This run uses the ASAP7 PDK with modified .lib files. The gates' delay, capacitance and power values were changed, so the results differ from those of the original ASAP7. The other PDK files (.lef, .gds, wire RC) are unchanged.

$ cat config.mk
export PLATFORM = asap7
export DESIGN_NAME = pipo_load_arbiter
export DESIGN_NICKNAME = d
export VERILOG_FILES = /design/src/rtl/pipo_ctrl_pkg.sv /design/src/rtl/pipo_load_arbiter_rr_pick.sv /design/src/rtl/pipo_load_arbiter.sv
export SDC_FILE = /design/constraint.sdc
export NUM_CORES = 1
export LEC_CHECK = 0
export BUFFER_PORTS_ARGS = -buffer_cell BUFx2_ASAP7_75t_R
export CAP_MARGIN = 10
export CORE_MARGIN = 0.75
export CORE_UTILIZATION = 50
export CORNER = TC
export CTS_CLUSTER_SIZE = 12
export DETAILED_ROUTE_END_ITERATION = 12
export GPL_TIMING_DRIVEN = 1
export PLACE_DENSITY_LB_ADDON = 0.12
export SLEW_MARGIN = 15
export SYNTH_ARGS = -nofsm -noshare
export SYNTH_HDL_FRONTEND = slang
export SYNTH_SLANG_ARGS = --single-unit
export TC_NLDM_LIB_FILES = /design/modified/asap7sc7p5t_AO_RVT_TT_nldm_211120.lib /design/modified/asap7sc7p5t_INVBUF_RVT_TT_nldm_220122.lib /design/modified/asap7sc7p5t_OA_RVT_TT_nldm_211120.lib /design/modified/asap7sc7p5t_SIMPLE_RVT_TT_nldm_211120.lib /design/modified/asap7sc7p5t_SEQ_RVT_TT_nldm_220123.lib
$ cat constraint.sdc
# times in ps, capacitances in fF
create_clock -name clk -period 219 [get_ports clk]
set_input_delay 43.8 -clock clk [delete_from_list [all_inputs] [get_ports clk]]
set_output_delay 43.8 -clock clk [all_outputs]
set_load 3 [all_outputs]
$ cat src/rtl/pipo_ctrl_pkg.sv
// Shared types and constants for the PIPO load arbiter.
package pipo_ctrl_pkg;

  localparam int CNT_W = 4;

  typedef enum logic {
    IDLE = 1'b0,
    HOLD = 1'b1
  } state_t;

  // Index width for n requesters, never narrower than one bit.
  function automatic int owner_w(input int n);
    return (n > 1) ? $clog2(n) : 1;
  endfunction

endpackage

$ cat src/rtl/pipo_load_arbiter_rr_pick.sv
// Combinational round-robin picker: first asserted request at or above ptr, wrapping.
module rr_pick #(
  parameter int N_REQ = 4,
  parameter int PTR_W = 2
) (
  input  logic [N_REQ-1:0] req,
  input  logic [PTR_W-1:0] ptr,
  output logic [N_REQ-1:0] onehot,
  output logic [PTR_W-1:0] idx,
  output logic             any
);

  int j;

  always_comb begin
    onehot = '0;
    idx    = '0;
    any    = 1'b0;
    j      = 0;
    for (int k = 0; k < N_REQ; k++) begin
      j = int'(ptr) + k;
      if (j >= N_REQ) j = j - N_REQ;
      if (!any && req[j]) begin
        any       = 1'b1;
        onehot[j] = 1'b1;
        idx       = PTR_W'(j);
      end
    end
  end

endmodule

$ cat src/rtl/pipo_load_arbiter.sv
// Round-robin loader of one shared holding register with a post-load hold window.
//   state | meaning
//   IDLE  | waiting for an unfrozen request; loads the winner's word
//   HOLD  | hold window after a load; requests ignored until counter expires
module pipo_load_arbiter
  import pipo_ctrl_pkg::*;
#(
  parameter int N_REQ    = 4,
  parameter int WIDTH    = 4,
  parameter int HOLD_CYC = 2,
  localparam int OWNER_W = owner_w(N_REQ)
) (
  input  logic                   clk,
  input  logic                   rst,
  input  logic [N_REQ-1:0]       req,
  input  logic [N_REQ*WIDTH-1:0] data_in,
  input  logic                   freeze,
  output logic [WIDTH-1:0]       q,
  output logic [N_REQ-1:0]       gnt,
  output logic [OWNER_W-1:0]     owner,
  output logic                   valid,
  output logic                   busy
);

  state_t             state, state_n;
  logic [CNT_W-1:0]   cnt, cnt_n;
  logic [OWNER_W-1:0] ptr, ptr_n;
  logic [WIDTH-1:0]   q_n;
  logic [N_REQ-1:0]   gnt_n;
  logic [OWNER_W-1:0] owner_n;
  logic               valid_n, busy_n;

  logic [N_REQ-1:0]   win_onehot;
  logic [OWNER_W-1:0] win_idx;
  logic               win_any;
  logic [WIDTH-1:0]   win_word;

  rr_pick #(
    .N_REQ (N_REQ),
    .PTR_W (OWNER_W)
  ) u_pick (
    .req    (req),
    .ptr    (ptr),
    .onehot (win_onehot),
    .idx    (win_idx),
    .any    (win_any)
  );

  assign win_word = data_in[int'(win_idx)*WIDTH +: WIDTH];

  always_comb begin
    state_n = state;
    cnt_n   = cnt;
    ptr_n   = ptr;
    q_n     = q;
    gnt_n   = '0;
    owner_n = owner;
    valid_n = valid;
    busy_n  = busy;
    case (state)
      IDLE: begin
        if (win_any && !freeze) begin
          q_n     = win_word;
          gnt_n   = win_onehot;
          owner_n = win_idx;
          valid_n = 1'b1;
          ptr_n   = (win_idx == OWNER_W'(N_REQ-1)) ? '0 : win_idx + OWNER_W'(1);
          // With no hold window the block stays in IDLE and can load every cycle.
          if (HOLD_CYC > 0) begin
            state_n = HOLD;
            cnt_n   = CNT_W'(HOLD_CYC);
            busy_n  = 1'b1;
          end
        end
      end
      HOLD: begin
        cnt_n = cnt - CNT_W'(1);
        if (cnt == CNT_W'(1)) begin
          state_n = IDLE;
          busy_n  = 1'b0;
        end
      end
      default: state_n = IDLE;
    endcase
  end

  always_ff @(posedge clk) begin
    if (rst) begin
      state <= IDLE;
      cnt   <= '0;
      ptr   <= '0;
      q     <= '0;
      gnt   <= '0;
      owner <= '0;
      valid <= 1'b0;
      busy  <= 1'b0;
    end else begin
      state <= state_n;
      cnt   <= cnt_n;
      ptr   <= ptr_n;
      q     <= q_n;
      gnt   <= gnt_n;
      owner <= owner_n;
      valid <= valid_n;
      busy  <= busy_n;
    end
  end

endmodule
$ cat asap7_excerpts/config.mk
# From asap7/config.mk (excerpt)
# A value set with ?= is a default, which the design's own settings replace.
export DONT_USE_CELLS          = *x1p*_ASAP7* *xp*_ASAP7*
export DONT_USE_CELLS          += SDF* ICG*
export IO_PLACER_H             ?= M4
export IO_PLACER_V             ?= M5
export PLACE_DENSITY ?= 0.60
export MIN_ROUTING_LAYER       ?= M2
export MIN_CLK_ROUTING_LAYER   ?= M4
export MAX_ROUTING_LAYER       ?= M7
$ cat asap7_excerpts/tech.lef
# From asap7/lef/asap7_tech_1x_201209.lef (excerpt)
LAYER M1
  TYPE ROUTING ;
  DIRECTION VERTICAL ;
  PITCH 0.036 ;
  WIDTH 0.018 ;
END M1
LAYER M2
  TYPE ROUTING ;
  DIRECTION HORIZONTAL ;
  WIDTH 0.018 ;
  PITCH 0.045 0.036 ;
END M2
LAYER M3
  TYPE ROUTING ;
  DIRECTION VERTICAL ;
  PITCH 0.036 ;
  WIDTH 0.018 ;
END M3
LAYER M4
  TYPE ROUTING ;
  DIRECTION HORIZONTAL ;
  PITCH 0.048 ;
  WIDTH 0.024 ;
END M4
LAYER M5
  TYPE ROUTING ;
  DIRECTION VERTICAL ;
  PITCH 0.048 ;
  WIDTH 0.024 ;
END M5
LAYER M6
  TYPE ROUTING ;
  DIRECTION HORIZONTAL ;
  PITCH 0.064 ;
  WIDTH 0.032 ;
END M6
LAYER M7
  TYPE ROUTING ;
  DIRECTION VERTICAL ;
  PITCH 0.064 ;
  WIDTH 0.032 ;
  TYPE ROUTING ;
  DIRECTION VERTICAL ;
END M7
# From asap7/lef/asap7sc7p5t_28_R_1x_220121a.lef (excerpt)
SITE asap7sc7p5t
  CLASS CORE ;
  SIZE 0.054 BY 0.270 ;
END asap7sc7p5t
$ cat asap7_excerpts/setRC.tcl
# From asap7/setRC.tcl (excerpt)
# Resistance in kohm and capacitance in fF, per um of wire. Final timing uses extracted values instead.
set_layer_rc -layer M2 -resistance 4.62311E-02 -capacitance 1.84542E-01
set_layer_rc -layer M3 -resistance 3.63251E-02 -capacitance 1.53955E-01
set_layer_rc -layer M4 -resistance 2.03083E-02 -capacitance 1.89434E-01
set_layer_rc -layer M5 -resistance 1.93005E-02 -capacitance 1.71593E-01
set_layer_rc -layer M6 -resistance 1.18619E-02 -capacitance 1.76146E-01
set_layer_rc -layer M7 -resistance 1.25311E-02 -capacitance 1.47030E-01
set_wire_rc -signal -resistance 3.23151E-02 -capacitance 1.73323E-01
set_wire_rc -clock -resistance 5.13971E-02 -capacitance 1.44549E-01
$ cat asap7_excerpts/modified/cells.lib
/* modified .lib: these are not the original PDK's values */
/* An excerpt, not the whole library; the values are the modified ones that the flow read. It holds,
   for a selection of cell families, the type with the most instances after synthesis of the first
   run. Some cells of the worst setup path after layout of the first run are included. Delay tables
   are given for some arcs of that path, cut to the rows and columns near its slews and loads. Of an
   arc's conditions, only those that set its delay on the path are kept. Further tables are
   examples, with their first few index points only. Units and nominal conditions, the same in each
   file, are given once. Other cells, attributes and tables are omitted. */
/* /design/modified/asap7sc7p5t_AO_RVT_TT_nldm_211120.lib (modified) */
library (asap7sc7p5t_AO_RVT_TT_nldm_211120) {
  delay_model : table_lookup;
  capacitive_load_unit (1,ff);
  leakage_power_unit : "1pW";
  time_unit : "1ps";
  voltage_unit : "1V";
  nom_voltage : 0.7;
  lu_table_template (delay_template_7x7_x1) {
    variable_1 : input_net_transition;
    variable_2 : total_output_net_capacitance;
  }
  cell (AO21x1_ASAP7_75t_R) {
    area : 0.08748;
    leakage_power () {
      value : 69.1598;
    }
    pin (Y) {
      direction : output;
      function : "(A1 * A2) + (B)";
      timing () {
        related_pin : "B";
        timing_sense : positive_unate;
        timing_type : combinational;
        when : "(!A1 * A2)";
        cell_fall (delay_template_7x7_x1) {
          index_1 ("5, 10, 20");
          index_2 ("5.76, 11.52, 23.04");
          values ( \
            "22.5039, 33.401, 55.0684", \
            "23.2296, 34.1296, 55.8016", \
            "24.7113, 35.6144, 57.2847" \
          );
        }
      }
    }
    pin (A1) {
      direction : input;
      capacitance : 0.489302;
    }
    pin (A2) {
      direction : input;
      capacitance : 0.501618;
    }
    pin (B) {
      direction : input;
      capacitance : 0.502249;
    }
  }
}
/* /design/modified/asap7sc7p5t_INVBUF_RVT_TT_nldm_220122.lib (modified) */
library (asap7sc7p5t_INVBUF_RVT_TT_nldm_211120) {
  lu_table_template (delay_template_7x7_x1) {
    variable_1 : input_net_transition;
    variable_2 : total_output_net_capacitance;
  }
  power_lut_template (power_template_7x7_x1) {
    variable_1 : input_transition_time;
    variable_2 : total_output_net_capacitance;
  }
  cell (BUFx2_ASAP7_75t_R) {
    area : 0.0729;
    leakage_power () {
      value : 64.1202;
    }
    pin (Y) {
      direction : output;
      function : "A";
      timing () {
        related_pin : "A";
        timing_sense : positive_unate;
        timing_type : combinational;
        cell_rise (delay_template_7x7_x1) {
          index_1 ("5, 10");
          index_2 ("1.44, 2.88, 5.76");
          values ( \
            "10.4549, 12.5018, 16.1903", \
            "11.5523, 13.5562, 17.3123" \
          );
        }
      }
    }
    pin (A) {
      direction : input;
      capacitance : 0.619764;
    }
  }
  cell (INVx1_ASAP7_75t_R) {
    area : 0.04374;
    leakage_power () {
      value : 37.3459;
    }
    pin (Y) {
      direction : output;
      function : "!A";
      timing () {
        related_pin : "A";
        timing_sense : negative_unate;
        timing_type : combinational;
        cell_rise (delay_template_7x7_x1) {
          index_1 ("5, 10, 20, 40");
          index_2 ("0.72, 1.44, 2.88");
          values ( \
            "4.00615, 5.70792, 9.03379", \
            "5.04563, 6.73722, 10.0415", \
            "6.72406, 8.85579, 12.2755", \
            "9.10014, 12.0052, 16.3769" \
          );
        }
      }
      internal_power () {
        related_pin : "A";
        rise_power (power_template_7x7_x1) {
          index_1 ("5, 10, 20");
          index_2 ("0.72, 1.44, 2.88");
          values ( \
            "0.137381, 0.140975, 0.143404", \
            "0.131348, 0.134739, 0.135777", \
            "0.129232, 0.131376, 0.135637" \
          );
        }
      }
    }
    pin (A) {
      direction : input;
      capacitance : 0.51454;
    }
  }
}
/* /design/modified/asap7sc7p5t_OA_RVT_TT_nldm_211120.lib (modified) */
library (asap7sc7p5t_OA_RVT_TT_nldm_211120) {
  lu_table_template (delay_template_7x7_x1) {
    variable_1 : input_net_transition;
    variable_2 : total_output_net_capacitance;
  }
  cell (OA21x2_ASAP7_75t_R) {
    area : 0.10206;
    leakage_power () {
      value : 142.258;
    }
    pin (Y) {
      direction : output;
      function : "(A1 * B) + (A2 * B)";
      timing () {
        related_pin : "A1";
        timing_sense : positive_unate;
        timing_type : combinational;
        cell_rise (delay_template_7x7_x1) {
          index_1 ("5, 10, 20");
          index_2 ("1.44, 2.88, 5.76");
          values ( \
            "14.0934, 16.5575, 20.8344", \
            "15.1096, 17.572, 21.8436", \
            "17.3214, 19.7464, 24.0255" \
          );
        }
      }
    }
    pin (A1) {
      direction : input;
      capacitance : 0.499216;
    }
    pin (A2) {
      direction : input;
      capacitance : 0.526402;
    }
    pin (B) {
      direction : input;
      capacitance : 0.515389;
    }
  }
}
/* /design/modified/asap7sc7p5t_SIMPLE_RVT_TT_nldm_211120.lib (modified) */
library (asap7sc7p5t_SIMPLE_RVT_TT_nldm_211120) {
  lu_table_template (delay_template_7x7_x1) {
    variable_1 : input_net_transition;
    variable_2 : total_output_net_capacitance;
  }
  power_lut_template (power_template_7x7_x1) {
    variable_1 : input_transition_time;
    variable_2 : total_output_net_capacitance;
  }
  cell (AND2x2_ASAP7_75t_R) {
    area : 0.08748;
    leakage_power () {
      value : 86.8759;
    }
    pin (Y) {
      direction : output;
      function : "(A * B)";
      timing () {
        related_pin : "A";
        timing_sense : positive_unate;
        timing_type : combinational;
        cell_fall (delay_template_7x7_x1) {
          index_1 ("40, 80");
          index_2 ("1.44, 2.88");
          values ( \
            "22.1215, 24.3306", \
            "28.9866, 31.3586" \
          );
        }
      }
      internal_power () {
        related_pin : "B";
        rise_power (power_template_7x7_x1) {
          index_1 ("5, 10");
          index_2 ("1.44, 2.88");
          values ( \
            "0.206614, 0.215968", \
            "0.202624, 0.211875" \
          );
        }
      }
    }
    pin (A) {
      direction : input;
      capacitance : 0.425327;
    }
    pin (B) {
      direction : input;
      capacitance : 0.463163;
    }
  }
  cell (NAND2x1_ASAP7_75t_R) {
    area : 0.08748;
    leakage_power () {
      value : 62.9525;
    }
    pin (Y) {
      direction : output;
      function : "(!A) + (!B)";
      timing () {
        related_pin : "A";
        timing_sense : negative_unate;
        timing_type : combinational;
        cell_rise (delay_template_7x7_x1) {
          index_1 ("5, 10, 20");
          index_2 ("0.72, 1.44");
          values ( \
            "8.82053, 11.3401", \
            "10.2786, 12.8809", \
            "13.3881, 15.9413" \
          );
        }
      }
    }
    pin (A) {
      direction : input;
      capacitance : 0.871361;
    }
    pin (B) {
      direction : input;
      capacitance : 0.871491;
    }
  }
  cell (NOR2x1_ASAP7_75t_R) {
    area : 0.08748;
    leakage_power () {
      value : 57.444;
    }
    pin (Y) {
      direction : output;
      function : "(!A * !B)";
      timing () {
        related_pin : "A";
        timing_sense : negative_unate;
        timing_type : combinational;
        cell_rise (delay_template_7x7_x1) {
          index_1 ("5, 10, 20");
          index_2 ("0.72, 1.44, 2.88");
          values ( \
            "7.78677, 10.1407, 14.778", \
            "9.04829, 11.4208, 16.0822", \
            "11.0512, 13.6912, 18.3776" \
          );
        }
      }
    }
    pin (A) {
      direction : input;
      capacitance : 0.871183;
    }
    pin (B) {
      direction : input;
      capacitance : 0.884947;
    }
  }
  cell (OR4x2_ASAP7_75t_R) {
    area : 0.11664;
    leakage_power () {
      value : 119.181;
    }
    pin (Y) {
      direction : output;
      function : "(A) + (B) + (C) + (D)";
      timing () {
        related_pin : "C";
        timing_sense : positive_unate;
        timing_type : combinational;
        cell_fall (delay_template_7x7_x1) {
          index_1 ("10, 20, 40");
          index_2 ("1.44, 2.88");
          values ( \
            "40.803, 44.9988", \
            "42.5837, 46.7675", \
            "46.0075, 50.1951" \
          );
        }
      }
    }
    pin (A) {
      direction : input;
      capacitance : 0.65962;
    }
    pin (B) {
      direction : input;
      capacitance : 0.61225;
    }
    pin (C) {
      direction : input;
      capacitance : 0.60864;
    }
    pin (D) {
      direction : input;
      capacitance : 0.627969;
    }
  }
  cell (XNOR2x2_ASAP7_75t_R) {
    area : 0.16038;
    leakage_power () {
      value : 134.826;
    }
    pin (Y) {
      direction : output;
      function : "(A * B) + (!A * !B)";
      timing () {
        related_pin : "A";
        timing_sense : positive_unate;
        timing_type : combinational;
        when : "B";
        cell_rise (delay_template_7x7_x1) {
          index_1 ("5, 10");
          index_2 ("1.44, 2.88");
          values ( \
            "11.3955, 13.3186", \
            "11.9963, 13.9192" \
          );
        }
      }
    }
    pin (A) {
      direction : input;
      capacitance : 0.992108;
    }
    pin (B) {
      direction : input;
      capacitance : 0.959155;
    }
  }
}
/* /design/modified/asap7sc7p5t_SEQ_RVT_TT_nldm_220123.lib (modified) */
library (asap7sc7p5t_SEQ_RVT_TT_nldm_220123) {
  lu_table_template (delay_template_7x7) {
    variable_1 : input_net_transition;
    variable_2 : total_output_net_capacitance;
  }
  power_lut_template (passive_power_template_7x1) {
    variable_1 : input_transition_time;
  }
  cell (DFFHQNx1_ASAP7_75t_R) {
    area : 0.2916;
    leakage_power () {
      value : 195.276;
    }
    pin (QN) {
      direction : output;
      function : "IQN";
      timing () {
        related_pin : "CLK";
        timing_sense : non_unate;
        timing_type : rising_edge;
        cell_fall (delay_template_7x7) {
          index_1 ("10, 20");
          index_2 ("5.76, 11.52");
          values ( \
            "47.5214, 60.9286", \
            "49.6497, 63.0616" \
          );
        }
      }
    }
    pin (CLK) {
      direction : input;
      capacitance : 0.450999;
      internal_power () {
        when : "(!D * !QN)";
        fall_power (passive_power_template_7x1) {
          index_1 ("5, 10, 20");
          values ( \
            "0.700081, 0.695894, 0.688697" \
          );
        }
      }
    }
    pin (D) {
      direction : input;
      capacitance : 0.530881;
    }
    ff (IQN,IQNN) {
      clocked_on : "CLK";
      next_state : "!D";
    }
  }
}
# results with the modified .lib
The excerpt's cells in the synthesized netlist of the first run
Instances and area: AND2x2 (number 22, area 1.925 µm²); INVx1 (number 21, area 0.919 µm²); DFFHQNx1 (number 19, area 5.540 µm²); OA21x2 (number 9, area 0.919 µm²); AO21x1 (number 6, area 0.525 µm²); BUFx2 (number 6, area 0.437 µm²); NAND2x1 (number 3, area 0.262 µm²); XNOR2x2 (number 2, area 0.321 µm²); OR4x2 (number 2, area 0.233 µm²); NOR2x1 (number 2, area 0.175 µm²); other types (17) (number 48, area 7.392 µm²); total (number 140, area 18.648 µm²).

Cell delays on the worst setup path of the routed design of the first run
With extracted wires. A load is pins plus wire; the timer also models wire resistance, so a delay can differ from the table's value at that load.

Path kind: register to register. Launch clock arrival: 26.2 ps.

Arcs: DFFHQNx1 (timing arc CLK -> QN, edges rise -> fall, wire delay to the input 0.0 ps, input slew 17.9 ps, load 7.37 fF, cell delay 52.2 ps); AND2x2 (timing arc A -> Y, edges fall -> fall, wire delay to the input 1.3 ps, input slew 43.8 ps, load 0.54 fF, cell delay 21.4 ps); AO21x1 (timing arc B -> Y, edges fall -> fall, wire delay to the input 0.0 ps, input slew 5.7 ps, load 7.75 fF, cell delay 25.7 ps); AO221x1 (timing arc B1 -> Y, edges fall -> fall, wire delay to the input 0.8 ps, input slew 35.0 ps, load 4.05 fF, cell delay 28.2 ps); OR4x2 (timing arc C -> Y, edges fall -> fall, wire delay to the input 0.2 ps, input slew 20.7 ps, load 0.71 fF, cell delay 40.6 ps); INVx1 (timing arc A -> Y, edges fall -> rise, wire delay to the input 0.1 ps, input slew 12.6 ps, load 0.86 fF, cell delay 5.8 ps).

Arrival time: 202.5 ps. Required time: 238.9 ps. Setup slack: 36.4 ps.

# results with the modified .lib
==> results_tabular.tex, run 1 <==
\begin{tabular}{lr}
\hline
Metric & Value \\
\hline
\multicolumn{2}{l}{\textbf{CTS}} \\
\quad Number of H-tree branching levels & 1 \\
\quad Count of hold-fix buffers inserted at cts & 0 \\
\quad Number of sinks handled by clock tree synthesis & 19 \\
\quad Clock latency at the later pin of the worst-skew pair & between 20 and 30 ps \\
\quad Clock Tree Root & BUFx2 \\
\quad Resized cells post-CTS & 0 \\
\quad TritonCTS buffer count & 3 \\
\quad Setup Fix Bufs, Post-CTS & 0 \\
\quad Clock transition at the registers of the reported paths & 19 ps \\
\quad Maximum clock path buffer count & 2 \\
\quad Clock tree from TritonCTS & built \\
\multicolumn{2}{l}{\textbf{Timing}} \\
\quad Worst slack on hold paths & approximately 24 ps \\
\quad Worst setup margin & between 30 and 40 ps \\
\quad Maximum clock frequency & between 5000 and 6000 MHz \\
\quad Final-layout setup total negative slack & 0 ps \\
\quad Max-slew headroom & between 80\% and 90\% \\
\quad Count of endpoints failing hold in the final timing report & 0 \\
\quad Final setup skew & about 2.7 ps \\
\quad Final Critical Period & $\sim$180 ps \\
\quad RSZ-0062 raised after global routing & no \\
\quad Setup Viol. Count Final & 0 \\
\quad Slew of the pin with the lowest slew margin & 51.0 ps \\
\quad Max-slew violation total from the final report & 0 \\
\quad Fraction of the cycle the final worst path needs & a little over four fifths \\
\multicolumn{2}{l}{\textbf{Final layout}} \\
\quad Synth-to-Final Area Change & 17.8\% \\
\quad Fraction of layout instances using a drive strength above 1 & between 50 and 60\% \\
\quad Count of non-filler cells in the finished layout & 215 \\
\quad Filler cell count in the final layout & 208 \\
\quad Layout net count & 195 \\
\quad Antenna Cells & 0 \\
\quad Final core area utilization & around three fifths \\
\quad Final Instance Area & 22.0 um\^{}2 \\
\multicolumn{2}{l}{\textbf{Floorplanning}} \\
\quad Total Die Area & a little under 60 um\^{}2 \\
\quad Total core area & between 30 and 40 um\^{}2 \\
\quad Total number of placement rows & 22 \\
\quad Height of the die & between 7 and 8 um \\
\quad Initial standard-cell utilization of the core & a little over 50\% \\
\quad I/O pin count & 35 \\
\quad Die Wd & $\sim$7.6 um \\
\multicolumn{2}{l}{\textbf{Hold path}} \\
\quad Path type of the worst min-delay path & input pin to flip-flop \\
\quad Worst hold path startpoint & rst \\
\multicolumn{2}{l}{\textbf{Worst setup path}} \\
\quad Setup slack on the worst flop-to-flop path & approximately 36 ps \\
\quad Slowest cell on the critical path & DFFHQNx1 \\
\quad Dominant delay contributor by cell family on the critical path & simple AND/OR/NAND/NOR gates \\
\quad Element type at the critical path end & flip-flop \\
\quad CP startpoint kind & flip-flop \\
\quad Slowest Stage Delay on Critical Path & between 50 and 60 ps \\
\quad Critical path endpoint & gnt[1] \\
\quad Start point of the critical path & ptr[1] \\
\quad Required arrival time at the worst endpoint & 239 ps \\
\quad Number of logic stages on the critical path including buffering & 5 \\
\quad Depth of the most critical reg-to-reg path & 5 \\
\quad Kind of critical path & flip-flop to flip-flop \\
\quad Highest net fanout along the worst path & 10 \\
\quad Source of the worst register-to-register timing path & ptr[1] \\
\quad Cells along the critical path & AND2x2, AO21x1, AO221x1, OR4x2, INVx1 \\
\quad Arrival time reported for the critical path endpoint & 202 ps \\
\quad Reg-to-reg critical path endpoint & gnt[1] \\
\quad Total buffers and inverters traversed by the critical path & 1 \\
\multicolumn{2}{l}{\textbf{Drt}} \\
\quad Routed WL & approximately 340 um \\
\quad Initial DRT Pass Iterations & 2 \\
\quad Starting DRC count in detailed routing & 9 \\
\quad DRC violation count after routing & 0 \\
\quad DR WL/cell & 1.56 um \\
\quad Average via count per standard cell & about 6.4 \\
\quad Routed via count & about 1400 \\
\quad Detail Route Antenna Nets & 0 \\
\multicolumn{2}{l}{\textbf{Run}} \\
\quad Maxcap violations & 0 \\
\multicolumn{2}{l}{\textbf{Placement}} \\
\quad Pre-CTS WS & between 20 and 25 ps \\
\quad Placed standard-cell area & between 20 and 25 um\^{}2 \\
\quad Placed cells & roughly 210 \\
\quad Final GP Congestion & 0.483 \\
\quad Detail Placement HPWL & about 280 um \\
\quad Count of input and output buffers & 34 \\
\multicolumn{2}{l}{\textbf{Yosys}} \\
\quad Cell variety after synth & 27 \\
\quad Synthesized netlist cell count & 140 \\
\quad Number of nets in the synthesized netlist & between 150 and 200 \\
\quad Main synth FF type & DFFHQNx1 \\
\quad Flops \& latches, synth & 19 \\
\quad Synth Cell Area & 18.6 um\^{}2 \\
\quad Yosys warning count & 1 \\
\quad Portion of the post-synthesis area used by sequential elements & between 20\% and 30\% \\
\quad Share of flip-flops with an asynchronous set or reset after synthesis & 0\% \\
\quad Average footprint of a synthesized cell & $\sim$0.13 um\^{}2 \\
\multicolumn{2}{l}{\textbf{Global routing}} \\
\quad Wire length of the first global-routing pass & between 500 and 600 um \\
\quad Remaining global-route overflow & 0 \\
\quad Number of global-route vias before repair & 1394 \\
\quad All-layer global routing usage & 7.75\% \\
\quad Maximum number of pins on one net before global-route repair & 14 \\
\multicolumn{2}{l}{\textbf{Power}} \\
\quad Static leakage & 11.2 nW \\
\quad Worst VDD drop & roughly 3.3 mV \\
\quad Power density over cell area & approximately 14000 nW/um\^{}2 \\
\quad Post-layout power & $\sim$0.3 mW \\
\multicolumn{2}{l}{\textbf{Status}} \\
\quad Outcome & finished clean \\
\hline
\end{tabular}
==> cell usage in the layout (no fill, tap or decap), types with 3 or more instances in the layout <==
cell type / n
AND2x2: 22
AND3x1: 7
AO21x1: 6
AO222x2: 4
AOI211x1: 3
AOI21x1: 4
AOI221x1: 5
BUFx2: 37
DFFHQNx1: 19
INVx1: 22
NAND2x1: 3
OA21x2: 9
OA31x2: 8
OAI21x1: 4
==> cell type report <==
type	count	area, um^2	share of cell area (%)
sequential	19	5.54	25.2
multi-input combinational	91	11.3	51.5
tap	44	1.28	5.84
clock inverter	1	0.0437	0.199
clock buffer	3	0.219	0.995
timing repair buffer	36	2.65	12.1
inverter	21	0.919	4.18
==> worst register-to-register path: stages, from the launching register on <==
cell and delay, ps:
DFFHQNx1 52, AND2x2 23, AO21x1 26, AO221x1 29
OR4x2 41, INVx1 6
==> metal layers <==
metal | wire length (um) | global-route usage, %
M5 | 17 | 2.53
M2 | 130 | 17.1
M4 | 24 | 2.46
M6 | 0 | 0
M7 | 0 | 0
M3 | 163 | 15.6
==> power breakdown <==
part	total [mW]	internal [mW]	switching, mW	leakage, nW
clock	0.0453	0.0162	0.0292	0.115
combinational	0.106	0.0616	0.0448	7.50
sequential	0.147	0.140	0.00675	3.63
==> cell usage after synthesis, drive strengths merged, types with 2 or more instances <==
master	count	area share, %
AND2	22	10
AND3	8	3.8
AO21	6	2.8
AO222	4	3.8
AOI21	4	2.5
AOI211	3	2.8
AOI221	5	5.5
BUF	9	4.7
DFFHQN	19	30
INV	21	4.9
NAND2	3	1.4
NOR2	2	0.94
OA21	9	4.9
OA31	8	9.4
OAI21	4	2.5
OR3	2	0.94
OR4	3	1.8
XNOR2	2	1.7
==> sequential cells by signal (all words and copies together), names as in the netlist <==
register / cells
q: 4
cnt: 4
state: 1
gnt: 4
owner: 2
valid: 1
ptr: 2
busy: 1
==> logic make-up after synthesis <==
group           share of synthesized area (%)
buf+inv                                  9.62
compound gates                           37.6
xor+xnor                                 1.72
simple gates                             21.3
flops                                    29.7
==> how the worst min path moves through the flow <==
| stage | to | slack (ps) | depth (start not counted) |
|---|---|---|---|
| 2_1_floorplan | busy | 30 | 1 |
| 4_1_cts | cnt[3] | 24 | 2 |
| 3_5_place_dp | busy | 31 | 1 |
| 3_3_place_gp | busy | 32 | 1 |
| 6_report | cnt[3] | 24 | 2 |
| 5_1_grt | cnt[3] | 23 | 2 |
No activity file was read; power rests on OpenSTA's default activity.
==> inputs of run 2 (changes only) <==
Settings changed: CORE_UTILIZATION 50 to 49.
Clock period 219 ps to 150 ps, I/O delays scaled along.
# results with the modified .lib
==> run 2 against run 1 <==
  * Total power increased by 65%
  * Non-clock buffer count rose by 23
  * The flow now finishes with violations (setup timing)
  * Worst setup slack worse by 43 ps
  * Clock power increased by 95%
  * Clock skew is 0.11 ps higher
  * Core utilization grew 6.3 points
  * Register-to-register slack worse by 43 ps
  * Critical path depth is 3 higher
  * Critical path type unchanged
  * Via count up 5.5%
==> results_tabular.tex, run 2 (synthesis results as in run 1) <==
\begin{tabular}{lr}
\hline
Metric & Value \\
\hline
\multicolumn{2}{l}{\textbf{Status}} \\
\quad Outcome & finished, violations left \\
\quad Violations in the final reports & setup timing \\
\multicolumn{2}{l}{\textbf{Power}} \\
\quad Clock power frac & 17.9\% (+2.7 points) \\
\quad Switching power of the nets & 0.131 mW (+62\%) \\
\quad Static leakage & 13.2 nW (+17\%) \\
\quad Worst VDD drop & 7.49 mV (+120\%) \\
\quad Switching share of power & 26.6\% (-0.40 points) \\
\quad Power density over cell area & 19900 nW/um\^{}2 (+47\%) \\
\quad Internal power contribution & 0.361 mW (+66\%) \\
\quad Combinational cell fraction of total power & 39.1\% (+3.5 points) \\
\quad Sequential share of power & 43.0\% (-6.2 points) \\
\multicolumn{2}{l}{\textbf{CTS}} \\
\quad Number of H-tree branching levels & 1 (unchanged) \\
\quad TritonCTS buffer count & 3 (unchanged) \\
\quad Clock Tree Root & BUFx2 \\
\quad Clock transition at the registers of the reported paths & 21 ps (+2 ps) \\
\quad Clock tree from TritonCTS & built \\
\quad Number of sinks handled by clock tree synthesis & 19 (unchanged) \\
\quad Maximum clock path buffer count & 2 (unchanged) \\
\quad Clock latency at the later pin of the worst-skew pair & 28 ps (about the same) \\
\multicolumn{2}{l}{\textbf{Floorplanning}} \\
\quad Total Die Area & 58.8 um\^{}2 (+1.6\%) \\
\quad Total core area & 36.6 um\^{}2 (+1.8\%) \\
\quad Height of the die & 7.67 um (+0.82\%) \\
\quad Total number of placement rows & 22 (unchanged) \\
\quad I/O pin count & 35 (unchanged) \\
\quad Initial standard-cell utilization of the core & 51.0\% (-0.91 points) \\
\quad Die Wd & 7.67 um (+0.82\%) \\
\multicolumn{2}{l}{\textbf{Worst setup path}} \\
\quad Highest net fanout along the worst path & 5 (-5) \\
\quad Required arrival time at the worst endpoint & 177 ps (-62 ps) \\
\quad Setup slack on the worst flop-to-flop path & -6 ps (-43 ps) \\
\quad Reg-to-reg critical path endpoint & q[3] \\
\quad Arrival time reported for the critical path endpoint & 183 ps (-20 ps) \\
\quad Element type at the critical path end & flip-flop \\
\quad Cells along the critical path & BUFx3, BUFx6f, INVx3, AO21x2, BUFx3, AO222x2, OA31x2, OA31x2 \\
\quad Source of the worst register-to-register timing path & ptr[1] \\
\quad Dominant delay contributor by cell family on the critical path & compound AO/OA/AOI/OAI gates \\
\quad Slowest Stage Delay on Critical Path & 40 ps (-12 ps) \\
\quad Depth of the most critical reg-to-reg path & 8 (+3) \\
\quad Slowest cell on the critical path & DFFHQNx1 \\
\quad Kind of critical path & flip-flop to flip-flop \\
\quad CP startpoint kind & flip-flop \\
\quad Total buffers and inverters traversed by the critical path & 4 (+3) \\
\multicolumn{2}{l}{\textbf{Timing}} \\
\quad Final Critical Period & 156 ps (-26.5 ps) \\
\quad Max-slew violation total from the final report & 0 (unchanged) \\
\quad Count of endpoints failing hold in the final timing report & 0 (unchanged) \\
\quad Final setup skew & 2.82 ps (+0.110 ps) \\
\quad Fraction of the cycle the final worst path needs & 104\% (+21 points) \\
\quad Maximum clock frequency & 6400 MHz (+17\%) \\
\quad RSZ-0062 raised after global routing & yes \\
\quad Max-slew headroom & 86.7\% (+2.7 points) \\
\quad Setup Viol. Count Final & 6 (+6) \\
\quad Worst setup margin & -6.17 ps (-42.5 ps) \\
\quad Slew of the pin with the lowest slew margin & 42.5 ps (-8.52 ps) \\
\multicolumn{2}{l}{\textbf{Final layout}} \\
\quad Most common cell after layout, fill and taps aside & BUFx2 \\
\quad Highest-count cells in the layout ignoring fill and taps & 37 x BUFx2, 24 x BUFx3, 20 x INVx1 \\
\quad Layout net count & 218 (+12\%) \\
\quad Synth-to-Final Area Change & 32.4\% \\
\quad Count of non-filler cells in the finished layout & 238 (+11\%) \\
\quad Final core area utilization & 67.5\% (+6.3 points) \\
\quad Fraction of layout instances using a drive strength above 1 & 61.9\% (+9.2 points) \\
\quad Biggest regs & cnt x4, gnt x4, q x4 \\
\quad Antenna Cells & 0 (unchanged) \\
\multicolumn{2}{l}{\textbf{Run}} \\
\quad Maxcap violations & 0 (unchanged) \\
\multicolumn{2}{l}{\textbf{Drt}} \\
\quad Starting DRC count in detailed routing & 29 (+20) \\
\quad DRC violation count after routing & 0 (unchanged) \\
\quad Average via count per standard cell & 6.10 (-4.7\%) \\
\quad Initial DRT Pass Iterations & 2 (unchanged) \\
\quad Routed WL & 361 um (+7.8\%) \\
\quad Detail Route Antenna Nets & 0 (unchanged) \\
\quad DR WL/cell & 1.52 um (-2.7\%) \\
\quad Routed via count & 1452 (+5.5\%) \\
\multicolumn{2}{l}{\textbf{Global routing}} \\
\quad Number of global-route vias before repair & 1429 (+2.5\%) \\
\quad Remaining global-route overflow & 0 (unchanged) \\
\quad Wire length of the first global-routing pass & 601 um (+2.4\%) \\
\quad Maximum number of pins on one net before global-route repair & 12 (-2) \\
\quad All-layer global routing usage & 8.06\% (+0.31 points) \\
\multicolumn{2}{l}{\textbf{Placement}} \\
\quad Placed cells & 232 (+10\%) \\
\quad Detail Placement HPWL & 296 um (+6.3\%) \\
\quad Final GP Congestion & 0.524 (+8.6\%) \\
\quad Count of input and output buffers & 34 (unchanged) \\
\multicolumn{2}{l}{\textbf{Hold path}} \\
\quad Worst hold path startpoint & rst \\
\quad Path type of the worst min-delay path & input pin to flip-flop \\
\quad WHS Path Cells & 2 (unchanged) \\
\quad Endpoint of the worst hold-timing path & cnt[3] \\
\hline
\end{tabular}
[run 2: repair_timing]
action                                  in CTS  in global routing
setup buffers                                1                  1
endpoints found under the hold margin        0                  0
gates resized for setup                      5                  8
endpoints found under the setup margin       7                  8
pin swaps                                    3                 11
hold buffers                                 0                  0
[run 2: worst max path at each step]
| stage | start | cells past startpoint | end |
|---|---|---|---|
| finish | ptr[1] | 8 | q[3] |
| global route | ptr[1] | 8 | q[3] |
| floorplan | req[1] | 6 | q[0] |
| detailed placement | req[0] | 6 | q[3] |
| global placement | req[0] | 6 | q[2] |
| CTS | ptr[1] | 7 | q[3] |
[run 2: through the flow]
stage | setup TNS, ps | hold WS [ps] | setup slack, ps | area [um^2] | total power [mW]
4_1_cts | -20.5 | 8.71 | -4.38 | 24.2 | 0.485
2_1_floorplan | -75.2 | 26.0 | -15.5 | 18.9 | 0.354
3_3_place_gp | -137 | 31.0 | -17.7 | 23.6 | 0.397
6_report | -30.3 | 9.14 | -6.17 | 24.7 | 0.492
5_1_grt | -56.7 | 7.43 | -9.47 | 24.7 | 0.507
3_5_place_dp | -147 | 31.5 | -18.7 | 23.6 | 0.399
[run 2: final cells by class]
cell class	count	area, um^2
Tap cell	44	1.28
Inverter	21	0.948
Fill cell	197	11.9
Clock buffer	4	0.365
Sequential cell	19	5.54
Multi-Input combinational cell	91	11.8
Timing Repair Buffer	59	4.72
[run 2: power groups by stage]
| stage | Sequential [mW] | Combinational [mW] | Clock, mW |
|---|---|---|---|
| after floorplan | 0.217 | 0.137 | 0 |
| after global placement | 0.218 | 0.179 | 0 |
| after detailed placement | 0.218 | 0.181 | 0 |
| after CTS | 0.212 | 0.185 | 0.0889 |
| after global routing | 0.212 | 0.201 | 0.0939 |
| final | 0.212 | 0.192 | 0.0882 |
[run 2: worst register-to-register path, stage by stage, from the launching register on]
cell and delay (ps):
DFFHQNx1 40, BUFx3 16, BUFx6f 11, INVx3 3, AO21x2 16, BUFx3 12
AO222x2 23, OA31x2 16, OA31x2 17
[run 2: metal layers]
metal	vias up	GRT usage, %	routed length (um)
M1	600	-	-
M2	763	17.1	142
M3	68	16.3	175
M4	21	2.58	27
M5	0	3.19	16
M6	0	0	0
M7	-	0	0
==> inputs of run 3 (changes only) <==
Settings changed: SETUP_SLACK_MARGIN set to 10.0.
# results with the modified .lib
==> run 3 against run 2 <==
  * The flow still finishes with violations (setup timing)
  * Sequential cell count stayed put
  * Sequential power hardly changed
  * Wire length down 3.0%
  * Hold slack improved by 0.69 ps
  * Die area did not move
  * Count of clock-buffer cells in the layout is the same
  * Worst setup slack improved by 2.7 ps
  * Largest power group unchanged
  * Global-route usage shrank 0.44 points
  * Core utilization up 0.32 points
  * Highest routed layer unchanged
  * Via count fell by 2.3%
==> results_tabular.tex, run 3 (synthesis results as in run 1) <==
\begin{tabular}{lr}
\hline
Metric & Value \\
\hline
\multicolumn{2}{l}{\textbf{Hold path}} \\
\quad Worst hold path startpoint & rst \\
\quad WHS Path Cells & 2 (unchanged) \\
\quad Endpoint of the worst hold-timing path & cnt[3] \\
\quad Path type of the worst min-delay path & input pin to flip-flop \\
\multicolumn{2}{l}{\textbf{Floorplanning}} \\
\quad I/O pin count & 35 (unchanged) \\
\quad Total core area & 36.6 um\^{}2 (unchanged) \\
\quad Total Die Area & 58.8 um\^{}2 (unchanged) \\
\quad Die Wd & 7.67 um (unchanged) \\
\quad Initial standard-cell utilization of the core & 51.0\% (unchanged) \\
\quad Total number of placement rows & 22 (unchanged) \\
\quad Height of the die & 7.67 um (unchanged) \\
\multicolumn{2}{l}{\textbf{Placement}} \\
\quad Pre-CTS WS & -19.3 ps (-0.599 ps) \\
\quad Final GP Congestion & 0.524 (-0.11\%) \\
\quad Placed standard-cell area & 23.7 um\^{}2 (+0.25\%) \\
\quad Count of input and output buffers & 34 (unchanged) \\
\quad Detail Placement HPWL & 286 um (-3.5\%) \\
\quad Placed cells & 232 (unchanged) \\
\multicolumn{2}{l}{\textbf{CTS}} \\
\quad Clock Tree Root & BUFx2 \\
\quad Count of hold-fix buffers inserted at cts & 0 (unchanged) \\
\quad TritonCTS buffer count & 3 (unchanged) \\
\quad Clock tree from TritonCTS & built \\
\quad Number of sinks handled by clock tree synthesis & 19 (unchanged) \\
\quad Clock latency at the later pin of the worst-skew pair & 28 ps (about the same) \\
\quad Clock transition at the registers of the reported paths & 21 ps (about the same) \\
\quad Number of H-tree branching levels & 1 (unchanged) \\
\quad Maximum clock path buffer count & 2 (unchanged) \\
\multicolumn{2}{l}{\textbf{Drt}} \\
\quad DRC violation count after routing & 0 (unchanged) \\
\quad Initial DRT Pass Iterations & 3 (+1) \\
\quad Average via count per standard cell & 5.91 (-3.1\%) \\
\quad Starting DRC count in detailed routing & 23 (-21\%) \\
\quad DR WL/cell & 1.46 um (-3.9\%) \\
\quad Routed WL & 350 um (-3.0\%) \\
\quad Routed via count & 1419 (-2.3\%) \\
\quad Detail Route Antenna Nets & 0 (unchanged) \\
\multicolumn{2}{l}{\textbf{Timing}} \\
\quad Worst setup margin & -3.47 ps (+2.69 ps) \\
\quad Max-slew violation total from the final report & 0 (unchanged) \\
\quad Slew of the pin with the lowest slew margin & 38.9 ps (-3.55 ps) \\
\quad Final setup skew & 2.83 ps (+0.0163 ps) \\
\quad Fraction of the cycle the final worst path needs & 102\% (-1.8 points) \\
\quad Final Critical Period & 153 ps (-2.69 ps) \\
\quad RSZ-0062 raised after global routing & yes \\
\quad Max-slew headroom & 87.8\% (+1.1 points) \\
\quad Count of endpoints failing hold in the final timing report & 0 (unchanged) \\
\quad Final-layout setup total negative slack & -14.8 ps (+15.5 ps) \\
\quad Setup Viol. Count Final & 5 (-1) \\
\quad Worst slack on hold paths & 9.83 ps (+0.688 ps) \\
\quad Maximum clock frequency & 6520 MHz (+1.8\%) \\
\multicolumn{2}{l}{\textbf{Run}} \\
\quad Maxcap violations & 0 (unchanged) \\
\multicolumn{2}{l}{\textbf{Status}} \\
\quad Outcome & finished, violations left \\
\quad Violations in the final reports & setup timing \\
\multicolumn{2}{l}{\textbf{Final layout}} \\
\quad Synth-to-Final Area Change & 33.0\% \\
\quad Final core area utilization & 67.8\% (+0.32 points) \\
\quad Filler cell count in the final layout & 186 (-5.6\%) \\
\quad Final Instance Area & 24.8 um\^{}2 (+0.47\%) \\
\quad Layout net count & 220 (+0.92\%) \\
\quad Antenna Cells & 0 (unchanged) \\
\quad Highest-count cells in the layout ignoring fill and taps & 37 x BUFx2, 24 x BUFx3, 20 x INVx1, 20 x AND2x2, 19 x DFFHQNx1 \\
\quad Biggest regs & cnt x4, gnt x4, q x4 \\
\quad Most common cell after layout, fill and taps aside & BUFx2 \\
\quad Fraction of layout instances using a drive strength above 1 & 62.2\% (+0.39 points) \\
\quad Count of non-filler cells in the finished layout & 240 (+0.84\%) \\
\multicolumn{2}{l}{\textbf{Power}} \\
\quad Post-layout power & 0.493 mW (+0.10\%) \\
\quad Power density over cell area & 19900 nW/um\^{}2 (-0.37\%) \\
\quad Static leakage & 13.2 nW (+0.58\%) \\
\quad Worst VDD drop & 6.72 mV (-10\%) \\
\multicolumn{2}{l}{\textbf{Global routing}} \\
\quad Remaining global-route overflow & 0 (unchanged) \\
\quad Wire length of the first global-routing pass & 585 um (-2.7\%) \\
\quad Maximum number of pins on one net before global-route repair & 12 (unchanged) \\
\quad Number of global-route vias before repair & 1432 (+0.21\%) \\
\quad All-layer global routing usage & 7.62\% (-0.44 points) \\
\multicolumn{2}{l}{\textbf{Worst setup path}} \\
\quad Source of the worst register-to-register timing path & ptr[1] \\
\quad Element type at the critical path end & flip-flop \\
\quad Highest net fanout along the worst path & 7 (+2) \\
\quad Cells along the critical path & BUFx3, BUFx6f, INVx3, AO21x2, BUFx6f, AO222x2, OA31x2, OA31x2 \\
\quad Start point of the critical path & ptr[1] \\
\quad Slowest cell on the critical path & DFFHQNx1 \\
\quad CP startpoint kind & flip-flop \\
\quad Setup slack on the worst flop-to-flop path & -3 ps (+3 ps) \\
\quad Depth of the most critical reg-to-reg path & 8 (unchanged) \\
\quad Slowest Stage Delay on Critical Path & 40 ps (about the same) \\
\quad Reg-to-reg critical path endpoint & q[0] \\
\quad Required arrival time at the worst endpoint & 176 ps (about the same) \\
\quad Arrival time reported for the critical path endpoint & 180 ps (-3 ps) \\
\quad Kind of critical path & flip-flop to flip-flop \\
\hline
\end{tabular}
-- run 3: worst max-delay path by stage --
stage | slack [ps] | depth (start not counted) | endpoint
floorplan | -16 | 6 | q[0]
global placement | -18 | 6 | q[0]
detailed placement | -19 | 6 | q[0]
CTS | -3 | 7 | q[0]
global route | -7 | 7 | q[0]
finish | -3 | 8 | q[0]
-- run 3: cell type report --
class	count	area [um^2]	share of cell area [%]
repair buffers	61	5.02	20.2
well taps	44	1.28	5.17
multi-input cells	91	11.6	47.0
clock buffers	4	0.365	1.47
flip-flops and latches	19	5.54	22.3
inverters	21	0.948	3.82
-- run 3: critical path: cells and delay by family, from the launching register on --
kind                   cells  cell delay [ps]
AO/OA/AOI/OAI              4               72
buffers and inverters      4               40
flip-flops                 1               40
-- run 3: repair_timing --
action,4_1_cts,5_1_grt
resized for setup,10,0
pin swaps,12,0
gates cloned,0,0
setup buffers,3,1
hold endpoints to repair,0,0
endpoints found under the setup margin,10,10
-- run 3: metal layers --
layer | vias to the layer above | track usage [%] | wire length [um]
M3 | 46 | 15.4 | 169
M6 | 0 | 0 | 0
M2 | 749 | 17.4 | 149
M4 | 20 | 2.23 | 20
M7 | - | 0 | 0
M1 | 604 | - | -
M5 | 0 | 1.75 | 11
-- run 3: power by group --
part / leakage [nW] / total [mW] / switching [mW] / internal, mW
sequential: 3.63 / 0.211 / 0.00663 / 0.204
clock: 0.192 / 0.0864 / 0.0458 / 0.0407
combinational: 9.43 / 0.195 / 0.0769 / 0.119
